--- config.mk ---
export PLATFORM = asap7
export DESIGN_NAME = fpga_host_cmd_axi_bridge
export DESIGN_NICKNAME = d
export VERILOG_FILES = /design/src/rtl/fpga_host_cmd_axi_bridge.sv
export SDC_FILE = /design/constraint.sdc
export NUM_CORES = 1
export LEC_CHECK = 0
export BUFFER_PORTS_ARGS = -buffer_cell BUFx4_ASAP7_75t_R
export CORE_AREA = 0.5 0.5 16.6 20.8
export CORNER = WC
export CTS_BUF_LIST = BUFx8_ASAP7_75t_R
export DETAILED_ROUTE_END_ITERATION = 16
export DIE_AREA = 0 0 17.1 21.3
export PLACE_DENSITY = 0.92
export SLEW_MARGIN = 10
export SYNTH_ARGS = -nofsm -noshare
export SYNTH_HDL_FRONTEND = slang
export SYNTH_SLANG_ARGS = --single-unit
--- constraint.sdc ---
# times in ps, capacitances in fF
create_clock -name clk_i -period 697 [get_ports clk_i]
set_input_delay 0 -clock clk_i [delete_from_list [all_inputs] [get_ports clk_i]]
set_output_delay 0 -clock clk_i [all_outputs]
set_load 2 [all_outputs]
--- src/rtl/fpga_host_cmd_axi_bridge.sv ---
// Host byte-stream command bridge: framed opcodes in, single-beat AXI4 out,
// AXI responses returned as status/data byte frames.
package fpga_host_cmd_axi_bridge_pkg;
  localparam int unsigned AW = 48;
  localparam int unsigned DW = 64;
  localparam int unsigned IW = 4;

  typedef struct packed {
    logic [IW-1:0] id;
    logic [AW-1:0] addr;
    logic [7:0]    len;
    logic [2:0]    size;
    logic [1:0]    burst;
    logic          lock;
    logic [3:0]    cache;
    logic [2:0]    prot;
    logic [3:0]    qos;
    logic [3:0]    region;
    logic [5:0]    atop;
    logic          user;
  } axi_ax_t;

  typedef struct packed {
    logic [DW-1:0]   data;
    logic [DW/8-1:0] strb;
    logic            last;
    logic            user;
  } axi_w_t;

  typedef struct packed {
    logic [IW-1:0] id;
    logic [1:0]    resp;
    logic          user;
  } axi_b_t;

  typedef struct packed {
    logic [IW-1:0] id;
    logic [DW-1:0] data;
    logic [1:0]    resp;
    logic          last;
    logic          user;
  } axi_r_t;

  typedef struct packed {
    axi_ax_t aw;
    logic    aw_valid;
    axi_w_t  w;
    logic    w_valid;
    logic    b_ready;
    axi_ax_t ar;
    logic    ar_valid;
    logic    r_ready;
  } axi_req_t;

  typedef struct packed {
    logic   aw_ready;
    logic   ar_ready;
    logic   w_ready;
    logic   b_valid;
    axi_b_t b;
    logic   r_valid;
    axi_r_t r;
  } axi_rsp_t;
endpackage

module fpga_host_cmd_axi_bridge #(
  parameter int unsigned AddrWidth = 48,
  parameter int unsigned DataWidth = 64,
  parameter int unsigned IdWidth   = 4,
  parameter logic [IdWidth-1:0] AxiId = '0,
  parameter type axi_req_t = fpga_host_cmd_axi_bridge_pkg::axi_req_t,
  parameter type axi_rsp_t = fpga_host_cmd_axi_bridge_pkg::axi_rsp_t
) (
  input  logic       clk_i,
  input  logic       rst_i,
  input  logic [7:0] cmd_data_i,
  input  logic       cmd_valid_i,
  output logic       cmd_ready_o,
  output logic [7:0] rsp_data_o,
  output logic       rsp_valid_o,
  input  logic       rsp_ready_i,
  output axi_req_t   axi_req_o,
  input  axi_rsp_t   axi_rsp_i,
  output logic       busy_o
);

  localparam int unsigned NB = DataWidth / 8;
  localparam logic [3:0] LastAddr = 4'd7;
  localparam logic [3:0] LastData = 4'(NB - 1);

  typedef enum logic [3:0] {
    IDLE, ADDR, DATA, AW_W, B, AR, R, RSP_STATUS, RSP_DATA
  } state_e;

  state_e      state_q, state_d;
  logic [3:0]  cnt_q;
  logic        write_q, bad_q, drain_q;
  logic [63:0] addr_q, data_q;
  logic [1:0]  resp_q;
  logic        aw_valid_q, w_valid_q, ar_valid_q;
  logic        b_ready_q, r_ready_q;
  logic        cmd_ready_q, busy_q, rsp_valid_q;
  logic [7:0]  rsp_data_q;
  logic        cmd_fire, rsp_fire, aw_fire, w_fire;
  logic        aw_done, w_done, ar_fire, b_fire, r_fire;
  logic        entering;
  logic [3:0]  term;
  logic        unused_rsp;

  assign cmd_fire = cmd_valid_i & cmd_ready_q;
  assign rsp_fire = rsp_valid_q & rsp_ready_i;
  assign aw_fire  = aw_valid_q & axi_rsp_i.aw_ready;
  assign w_fire   = w_valid_q & axi_rsp_i.w_ready;
  assign aw_done  = ~aw_valid_q | axi_rsp_i.aw_ready;
  assign w_done   = ~w_valid_q | axi_rsp_i.w_ready;
  assign ar_fire  = ar_valid_q & axi_rsp_i.ar_ready;
  assign b_fire   = b_ready_q & axi_rsp_i.b_valid;
  assign r_fire   = r_ready_q & axi_rsp_i.r_valid;
  assign entering = state_d != state_q;
  assign term     = (state_q == ADDR) ? LastAddr : LastData;

  always_comb begin
    state_d = state_q;
    unique case (state_q)
      IDLE:
        if (cmd_fire)
          state_d = (cmd_data_i == 8'h01 || cmd_data_i == 8'h02)
                    ? ADDR : RSP_STATUS;
      ADDR:
        if (cmd_fire && cnt_q == LastAddr)
          state_d = write_q ? DATA : AR;
      DATA:
        if (cmd_fire && cnt_q == LastData) state_d = AW_W;
      AW_W:
        if (aw_done && w_done) state_d = B;
      B:
        if (b_fire) state_d = RSP_STATUS;
      AR:
        if (ar_fire) state_d = R;
      R:
        if (r_fire && axi_rsp_i.r.last) state_d = RSP_STATUS;
      RSP_STATUS:
        if (rsp_fire)
          state_d = (write_q || bad_q) ? IDLE : RSP_DATA;
      RSP_DATA:
        if (rsp_fire && cnt_q == LastData) state_d = IDLE;
      default: state_d = IDLE;
    endcase
  end

  always_ff @(posedge clk_i) begin
    if (rst_i) begin
      state_q     <= IDLE;
      cnt_q       <= '0;
      write_q     <= 1'b0;
      bad_q       <= 1'b0;
      drain_q     <= 1'b0;
      addr_q      <= '0;
      data_q      <= '0;
      resp_q      <= '0;
      aw_valid_q  <= 1'b0;
      w_valid_q   <= 1'b0;
      ar_valid_q  <= 1'b0;
      b_ready_q   <= 1'b0;
      r_ready_q   <= 1'b0;
      cmd_ready_q <= 1'b0;
      busy_q      <= 1'b0;
      rsp_valid_q <= 1'b0;
      rsp_data_q  <= '0;
    end else begin
      state_q     <= state_d;
      cmd_ready_q <= state_d inside {IDLE, ADDR, DATA};
      busy_q      <= state_d != IDLE;
      b_ready_q   <= state_d == B;
      r_ready_q   <= state_d == R;
      if (entering) cnt_q <= '0;
      else if ((cmd_fire || rsp_fire) && cnt_q != term)
        cnt_q <= cnt_q + 4'd1;
      if (state_q == IDLE && cmd_fire) begin
        write_q <= cmd_data_i == 8'h01;
        bad_q   <= !(cmd_data_i == 8'h01 || cmd_data_i == 8'h02);
      end
      // Shift-in leaves the little-endian frame value in the top bytes
      if (state_q == ADDR && cmd_fire)
        addr_q <= {cmd_data_i, addr_q[63:8]};
      if (state_q == DATA && cmd_fire)
        data_q <= {cmd_data_i, data_q[63:8]};
      if (entering && state_d == AW_W) begin
        aw_valid_q <= 1'b1;
        w_valid_q  <= 1'b1;
      end else begin
        if (aw_fire) aw_valid_q <= 1'b0;
        if (w_fire) w_valid_q <= 1'b0;
      end
      if (entering && state_d == AR) ar_valid_q <= 1'b1;
      else if (ar_fire) ar_valid_q <= 1'b0;
      if (entering && state_d == R) drain_q <= 1'b0;
      else if (r_fire && !axi_rsp_i.r.last) drain_q <= 1'b1;
      if (r_fire && !drain_q) begin
        data_q <= 64'(axi_rsp_i.r.data);
        resp_q <= axi_rsp_i.r.resp;
      end
      if (entering && state_d == RSP_STATUS) begin
        rsp_valid_q <= 1'b1;
        unique case (1'b1)
          (state_q == IDLE): rsp_data_q <= 8'hEE;
          (state_q == B):    rsp_data_q <= {6'b0, axi_rsp_i.b.resp};
          default:
            rsp_data_q <= {6'b0, drain_q ? resp_q : axi_rsp_i.r.resp};
        endcase
      end else if (rsp_fire) begin
        if (state_d == IDLE) rsp_valid_q <= 1'b0;
        else begin
          rsp_data_q <= data_q[7:0];
          data_q     <= data_q >> 8;
        end
      end
    end
  end

  always_comb begin
    axi_req_o          = '0;
    axi_req_o.aw.id    = AxiId;
    axi_req_o.aw.addr  = addr_q[AddrWidth-1:0];
    axi_req_o.aw.size  = 3'($clog2(NB));
    axi_req_o.aw.burst = 2'b01;
    axi_req_o.aw_valid = aw_valid_q;
    axi_req_o.w.data   = data_q[63 -: DataWidth];
    axi_req_o.w.strb   = '1;
    axi_req_o.w.last   = 1'b1;
    axi_req_o.w_valid  = w_valid_q;
    axi_req_o.b_ready  = b_ready_q;
    axi_req_o.ar.id    = AxiId;
    axi_req_o.ar.addr  = addr_q[AddrWidth-1:0];
    axi_req_o.ar.size  = 3'($clog2(NB));
    axi_req_o.ar.burst = 2'b01;
    axi_req_o.ar_valid = ar_valid_q;
    axi_req_o.r_ready  = r_ready_q;
  end

  assign cmd_ready_o = cmd_ready_q;
  assign rsp_data_o  = rsp_data_q;
  assign rsp_valid_o = rsp_valid_q;
  assign busy_o      = busy_q;
  assign unused_rsp  = ^{axi_rsp_i.b.id, axi_rsp_i.b.user,
                         axi_rsp_i.r.id, axi_rsp_i.r.user};

endmodule

# Word-level counts from Yosys, hierarchy flattened
# Index checks and enable logic that the tools add are counted.
[word_totals]
register_bits = 157
out_inout_bits = 266
elab_cells = 115
input_bits = 96
[op_classes]
n_bitwise = 11
n_reduce_logical = 33
mux = 32
n_eq_ne = 21
add_sub_neg = 1
[op_table]
columns = ["operator", "count"]
rows = [
  ["$mux 64", 5],
  ["$mux 4", 10],
  ["$eq 4x3->1 const B", 9],
  ["$pmux 4 s9", 1],
  ["$mux 8", 3],
  ["$eq 4x2->1 const B", 4],
  ["$pmux 8 s2", 1],
  ["$logic_and 1x1->1", 14],
  ["$reduce_bool 2->1", 5],
  ["$mux 1", 9],
  ["$eq 4x1->1 const B", 2],
  ["$eq 8x1->1 const B", 1],
  ["$eq 8x2->1 const B", 1],
  ["$logic_not 4->1", 2],
  ["$and 1x1->1", 7],
  ["$mux 3", 2],
  ["$add 4x1->4 const B", 1],
  ["$eq 4x4->1 const B", 1],
  ["$ne 4x3->1 const B", 1],
  ["$ne 4x4->1", 1],
  ["$reduce_and 2->1", 2],
  ["$reduce_bool 4->1", 1],
  ["$reduce_or 2->1", 2],
  ["$logic_not 1->1", 3],
  ["6 further kinds", 10],
]

# Logic depth before layout (Yosys ltp)
# Gate-level depths: netlist of run 1.
[logic_depth]
depth_word = 9
ltp_mapped = 11
depth_no_buf = 7

# Worst setup path after synthesis of run 1
# Ideal clock, no wire load.
[synth_timing]
path_kind = "register -> register"
startpoint = "reg state_q[2]"
endpoint = "reg data_q[43]"
stages_incl_launch_ff = 10
synth_period_minus_slack_ps = 607.8
required_time_ps = 667.0
slack_ps = 89.2
path_buffers = 3
arrival_ps = 577.8
setup_time_ps = 30.0
path_cell_list = "DFFHQNx1 BUFx2 OR3x1 AO32x1 OR5x1 NAND3x2 BUFx3 BUFx3 AO31x2 AND5x2"
[synth_via]
elab_chain_cells = 7
elab_cells_between_ends = 29
cone_classes = "eq/ne (10); mux (15); reduce/logical (4)"
[synth_rtl]
columns = ["item", "line", "text"]
rows = [
  ["start: declaration", "95", "state_e state_q, state_d;"],
  ["start signal: assignment", "171", "state_q <= state_d;"],
  ["branches (longest 6 deep; another with $mux 64)", "n/a", ""],
  ["$mux 64 (*)", "203", "if (entering && state_d == RSP_STATUS) begin"],
  ["end signal: assignment", "187", "data_q <= {cmd_data_i, data_q[63:8]};"],
  ["end signal: assignment", "200", "data_q <= 64'(axi_rsp_i.r.data);"],
  ["end signal: assignment", "215", "data_q <= data_q >> 8;"],
  ["end: declaration", "98", "logic [63:0] addr_q, data_q;"],
]
# Every way passes the cells marked *.
# A chain may end at the register's enable or synchronous reset.

# Worst setup path in the final report of run 1
[layout_timing]
startpoint = "reg state_q[0]"
endpoint = "reg data_q[33]"
# Same word-level chain as after synthesis.

==> results.yml, run 1 <==
status:
  status: "complete, no violations"
timing:
  setup_viol: 0
  holdWs_ps: 5.73
  clock.fmax_ghz: 1.46
  fin_crit_sh_pct: 98.2
  fin_tns_setup_ps: 0
  maxSlewHeadroom_pct: 17.1
  finalCriticalPeriod_ps: 684
  slew_violations: 0
  finalHoldViolCount: 0
  worst_pin_slew_ps: 265
  skew_ps: 6.77
  grt_setup_unrepaired: "no"
die:
  coreArea_sq_um: 325
  start_util_pct: 54.9
  die_h_microns: 21.3
  core.rowCount: 75
  die_w_microns: 17.1
  die_area_sq_um: 364
  io_pins: 362
placement:
  dp_cells: 1565
  io_buffers: 261
  place.gp.congestion: 0.574
  hpwl_mm: 2.64
setup_path:
  startpoint_type: "flop"
  crit_chain: "INVx1 -> AND2x2 -> OA211x2 -> OR5x1 -> OR4x1 -> BUFx5 -> AO31x2 -> AND5x2"
  cp_slowest_cell: "DFFHQNx1"
  crit_type: "flop to flop"
  required_ps: 785
  cp_top_family: "simple AND/OR/NAND/NOR gates"
  worstSetupEndpointType: "flop"
  crit_buf_inv: 2
  path_max_fanout: 16
  worstPathArrival_ps: 772
  max_stage_delay_ps: 120
grt:
  grt_pass1_vias: 11700
  grtUsageTotal_pct: 12.2
  gr-usage-m2_pct: 26.5
  use_m3_pct: 26.3
  grt_pass1_wl_mm: 5.87
  grt_max_degree: 113
  grt_remaining_overflow: 0
  grt_busiest_layer: "M2"
  use_m4_pct: 3.67
final_layout:
  antenna_cells: 0
  layoutNonFillerInstCount: 1650
  finalNetCount: 1583
  drive_gt1_share_pct: 48.9
  seqCellArea_sq_um: 45.8
  areaGrowthSynthToFinish_pct: 9.40
  fill_cells: 1429
  multi_input_area_sq_um: 94.4
  utilization_pct: 60.0
yosys:
  synth_area_sq_um: 178
  synth.distinct_cells: 37
  syn_area_per_cell_sq_um: 0.125
  yosysTopAreaCellShare_pct: 25.7
  ys.flop_type: "DFFHQNx1"
  ys_seq_area_share_pct: 25.7
  synth.area.top_cells: "DFFHQNx1 (26%), BUFx2 (15%), AO31x2 (15%)"
  yosysWarnings: 1
  yosysTopAreaCell: "DFFHQNx1"
  ys_seq_elements: 157
  synth-async-reset-ratio_pct: 0
  synthCells: 1431
clocking:
  hold_buffers: 48
  clock_latency_ps: 93
  h-tree-depth: 4
  root_buffer: "BUFx8"
  clk_pin_slew_ps: 25
  cts_resized: 0
  cts_buffers: 17
  clk_path_buf_depth: 2
  postCtsSetupBuffers: 0
  cts_tree: "done"
  cts_sinks: 157
detailed_routing:
  drt-initial-drc-count: 441
  ant_nets: 0
  routedWlPerCell_microns: 2.29
  wl_mm: 3.79
  drc_errors: 0
  first_pass_iters: 4
  vias_per_cell: 7.69
  num_vias: 12700
pwr:
  p_leak_nw: 2900
  powerDensity_mw_per_mm2: 3700
  ir_drop_v: 0.00230
min_path:
  worstHoldPathType: "input pin to flop"
flow_run:
  drv_cap: 0
-- final cells by class --
| class | count | share of cell area [%] |
|---|---|---|
| clock inverter | 13 | 0.785 |
| multi-input combinational | 701 | 48.4 |
| timing repair buffer | 349 | 17.5 |
| sequential | 157 | 23.5 |
| tap | 150 | 2.24 |
| clock buffer | 19 | 1.70 |
| inverter | 171 | 3.86 |
| tie | 90 | 2.02 |
-- cell families after synthesis --
| kind of cell | count (synthesis) | synth area share [%] |
|---|---|---|
| AO/OA/AOI/OAI | 312 | 27.0 |
| XOR/XNOR | 3 | 0.270 |
| buffers and inverters | 571 | 21.3 |
| flip-flops | 157 | 25.7 |
| other | 2 | 0.0491 |
| AND/OR/NAND/NOR | 386 | 25.7 |
-- state kept, by name, summed over array words and instances (netlist names), 2 cells and up --
register / count
rsp_data_o: 8
resp_q: 2
cnt_q: 4
data_q: 64
state_q: 4
addr_q: 64
-- metrics by stage --
step	power (W)	worst slack (ps)	instance area, sq um
after CTS	0.000718	22.2	195
after floorplan	0.000531	89.2	182
after global routing	0.000739	5.00	195
final	0.000721	12.8	195
after detailed placement	0.000553	27.4	186
after global placement	0.000549	37.5	186
-- worst min-delay path, stage by stage --
cell and delay, ps:
BUFx2 19, BUFx4 31, INVx1 13, AO21x1 28
AND2x2 27
-- layer usage --
layer / vias to the layer above / wire, microns
M1: 4772 / -
M2: 6704 / 1280
M3: 1045 / 1970
M4: 163 / 425
M5: 2 / 104
M6: 0 / 1
M7: - / 0
-- path summary, 6_finish.rpt --
path / start / cells past startpoint / to / slack [ps]
worst max-delay path: state_q[0] / 8 / data_q[33] / 13
worst min register to register: bad_q / 2 / bad_q / 99
worst min-delay path: axi_rsp_i[82] / 5 / ar_valid_q / 6
worst max register to register: state_q[0] / 8 / data_q[33] / 13
-- power breakdown --
group | switching (W) | internal, W | leakage (nW)
Combinational | 0.000173 | 0.000129 | 2420
Sequential | 0.00000725 | 0.000241 | 399
Clock | 0.0000865 | 0.0000813 | 85.5
Total | 0.000267 | 0.000451 | 2900
-- synthesized netlist by cell type, types with 4 or more instances --
cell type and instances:
OR3x1 124, AND5x1 8, AOI21x1 4, INVx1 171
AND2x2 14, AO31x2 112, AND5x2 51, BUFx2 376
AND4x1 10, BUFx12f 5, DFFHQNx1 157, NOR2x1 12
AO21x1 69, BUFx3 17, OR4x1 63, AOI211x1 6
OR2x2 60, OA211x2 92, NAND2x1 20, AO32x1 6
OA21x2 13, AND3x1 18
-- layout by cell type, fill, tap and decap left out, types with 2 or more instances in the layout --
cell,synthesis,final
INVx6,0,5
XNOR2x2,3,3
NOR2x1,12,12
BUFx4,0,261
INVx5,0,2
OR3x1,124,124
OA21x2,13,13
AOI21x1,4,4
BUFx3,17,13
BUFx8,0,19
INVx1,171,170
AO31x2,112,112
AND3x1,18,18
AND5x1,8,8
AND5x2,51,51
DFFHQNx1,157,157
NAND2x1,20,20
INVx4,0,5
OR4x1,63,63
AOI211x1,6,6
OA31x2,3,3
AO32x1,6,6
OR2x2,60,60
OR5x1,3,3
AND2x2,14,14
TIEHIx1,1,15
BUFx5,0,8
OA211x2,92,92
AO21x1,69,69
AND4x1,10,10
TIELOx1,1,75
BUFx6f,1,7
OAI21x1,2,2
BUFx2,376,60
AO221x1,2,2
Note: power is estimated with default switching activity, not from simulation.
==> inputs of run 2 (changes only) <==
--- a/config.mk
+++ b/config.mk
@@ -11,7 +11,7 @@
 export CTS_BUF_LIST = BUFx8_ASAP7_75t_R
 export DETAILED_ROUTE_END_ITERATION = 16
 export DIE_AREA = 0 0 17.1 21.3
-export PLACE_DENSITY = 0.92
+export PLACE_DENSITY = 0.86
 export SLEW_MARGIN = 10
 export SYNTH_ARGS = -nofsm -noshare
 export SYNTH_HDL_FRONTEND = slang
==> constraint.sdc (replaced) <==
# times in ps, capacitances in fF
create_clock -name clk_i -period 697 [get_ports clk_i]
set_input_delay 0 -clock clk_i [delete_from_list [all_inputs] [get_ports clk_i]]
set_output_delay 0 -clock clk_i [all_outputs]
set_load 0.5 [all_outputs]
==> results.yml, run 2 (synthesis results as in run 1) <==
timing:
  finalHoldViolCount: 0
  finalCriticalPeriod_ps: 674
  clock.fmax_ghz: 1.48
  fin_ws_ps: 23.3
  maxSlewHeadroom_pct: 16.8
  setup_viol: 0
  grt_setup_unrepaired: "no"
  holdWs_ps: 4.51
  fin_crit_sh_pct: 96.7
  worst_pin_slew_ps: 266
  slew_violations: 0
  fin_tns_setup_ps: 0
  skew_ps: 8.78
min_path:
  hp-start: "axi_rsp_i[36]"
  hold-path-endpoint: "data_q[32]"
  hold_depth: 4
  worstHoldPathType: "input pin to flop"
grt:
  grt_remaining_overflow: 0
  grt_max_degree: 77
  grt_pass1_wl_mm: 5.82
  grt_pass1_vias: 11800
  grtUsageTotal_pct: 12.0
setup_path:
  required_ps: 768
  cp_top_family: "simple AND/OR/NAND/NOR gates"
  worstPathArrival_ps: 744
  cp_slowest_cell: "DFFHQNx1"
  crit_buf_inv: 2
  crit_type: "flop to flop"
  crit_chain: "INVx1 -> AND4x1 -> AO32x1 -> OR3x1 -> AND3x1 -> BUFx6f -> OA31x2 -> OA211x2"
  rrSetupSlack_ps: 23
  max_stage_delay_ps: 120
  r2r_start: "state_q[0]"
  worstSetupEndpointType: "flop"
  startpoint_type: "flop"
  path_max_fanout: 52
  r2r_cells: 8
  r2r_end: "data_q[59]"
final_layout:
  multi_input_area_sq_um: 94.4
  final_cell_mix: "BUFx4 (261), INVx1 (170), DFFHQNx1 (157)"
  layoutNonFillerInstCount: 1675
  drive_gt1_share_pct: 49.8
  antenna_cells: 0
  utilization_pct: 61.2
  fill_cells: 1486
  finalNetCount: 1608
  areaGrowthSynthToFinish_pct: 11.5
  seqCellArea_sq_um: 45.8
  final_common_cell: "BUFx4"
clocking:
  root_buffer: "BUFx8"
  cts_tree: "done"
  clk_pin_slew_ps: 30
  clk_path_buf_depth: 2
  cts_buffers: 17
  cts_sinks: 157
  h-tree-depth: 4
  clock_latency_ps: 96
detailed_routing:
  vias_per_cell: 7.60
  dr_wl_m4_microns: 392
  routedWlPerCell_microns: 2.20
  ant_nets: 0
  first_pass_iters: 4
  num_vias: 12700
  wl_m2_mm: 1.30
  drt-initial-drc-count: 333
  drc_errors: 0
  wl_m3_mm: 1.87
  wl_mm: 3.68
pwr:
  powerDensity_mw_per_mm2: 3600
  netSwitchingFraction_pct: 35.9
  p_leak_nw: 2950
  ir_drop_v: 0.00225
  p_clk_share_pct: 23.8
  sequentialPowerShare_pct: 34.6
  internal_power_w: 0.000456
  pwr-share-comb_pct: 41.5
  switchingPower_w: 0.000257
die:
  die_w_microns: 17.1
  coreArea_sq_um: 325
  die_h_microns: 21.3
  io_pins: 362
  core.rowCount: 75
  die_area_sq_um: 364
  start_util_pct: 54.9
placement:
  place.gp.congestion: 0.542
  io_buffers: 261
  hpwl_mm: 2.65
  dp_cells: 1581
  dpl_worst_slack_ps: 44.7
flow_run:
  drv_cap: 0
status:
  status: "complete, no violations"
-- run 2: cell count changes in the layout (fill, tap and decap cells not counted), moves of 3 or more --
cell,before,now
BUFx6f,7,13
INVx3,1,4
CKINVDCx6p67,0,3
INVx6,5,0
BUFx2,60,78
CKINVDCx5p33,1,4
INVx4,5,1
-- run 2: how the worst max path moves through the flow --
stage	to	from	slack, ps	depth (start not counted)
5_1_grt	data_q[59]	state_q[0]	8	8
2_1_floorplan	data_q[43]	state_q[2]	89	9
3_3_place_gp	data_q[43]	state_q[0]	51	9
3_5_place_dp	data_q[51]	state_q[0]	45	9
4_1_cts	data_q[43]	state_q[0]	38	9
6_report	data_q[59]	state_q[0]	23	8
-- run 2: metal layers --
layer,share of wire (%),vias up,global-route usage (%)
M7,0,-,0
M6,0,0,0
M5,3.3,0,2.82
M4,11,183,3.23
M3,51,989,25.1
M2,35,6740,27.0
M1,-,4822,-
-- run 2: layout make-up --
type / instances / share of cell area [%]
well taps: 150 / 2.20
multi-input cells: 701 / 47.5
tie cells: 90 / 1.98
clock inverters: 14 / 1.58
repair buffers: 374 / 18.3
inverters: 171 / 3.78
clock buffers: 18 / 1.58
flip-flops and latches: 157 / 23.0
-- run 2: what timing repair did --
item | 4_1_cts | 5_1_grt
gates resized for setup | 0 | 0
endpoints found under the hold margin | 38 | 7
setup buffers | 0 | 0
hold buffers | 55 | 7
setup endpoints to repair | 0 | 0
-- run 2: tightest hold or removal path: stages --
cell and delay (ps):
BUFx4 33, OR2x2 35, AO31x2 20, AND5x2 34
-- run 2: per-stage QoR --
step,cell area [sq um],power [W]
finish,199,0.000716
global route,199,0.000736
CTS,198,0.000716
detailed placement,188,0.000547
global placement,188,0.000543
floorplan,182,0.000517
-- run 2: power by group through the flow --
stage               clock network, W  logic, W  registers (W)
floorplan                          0  0.000263       0.000254
global placement                   0  0.000287       0.000256
detailed placement                 0  0.000291       0.000256
CTS                         0.000172  0.000296       0.000248
global route                0.000178  0.000309       0.000249
finish                      0.000171  0.000298       0.000248
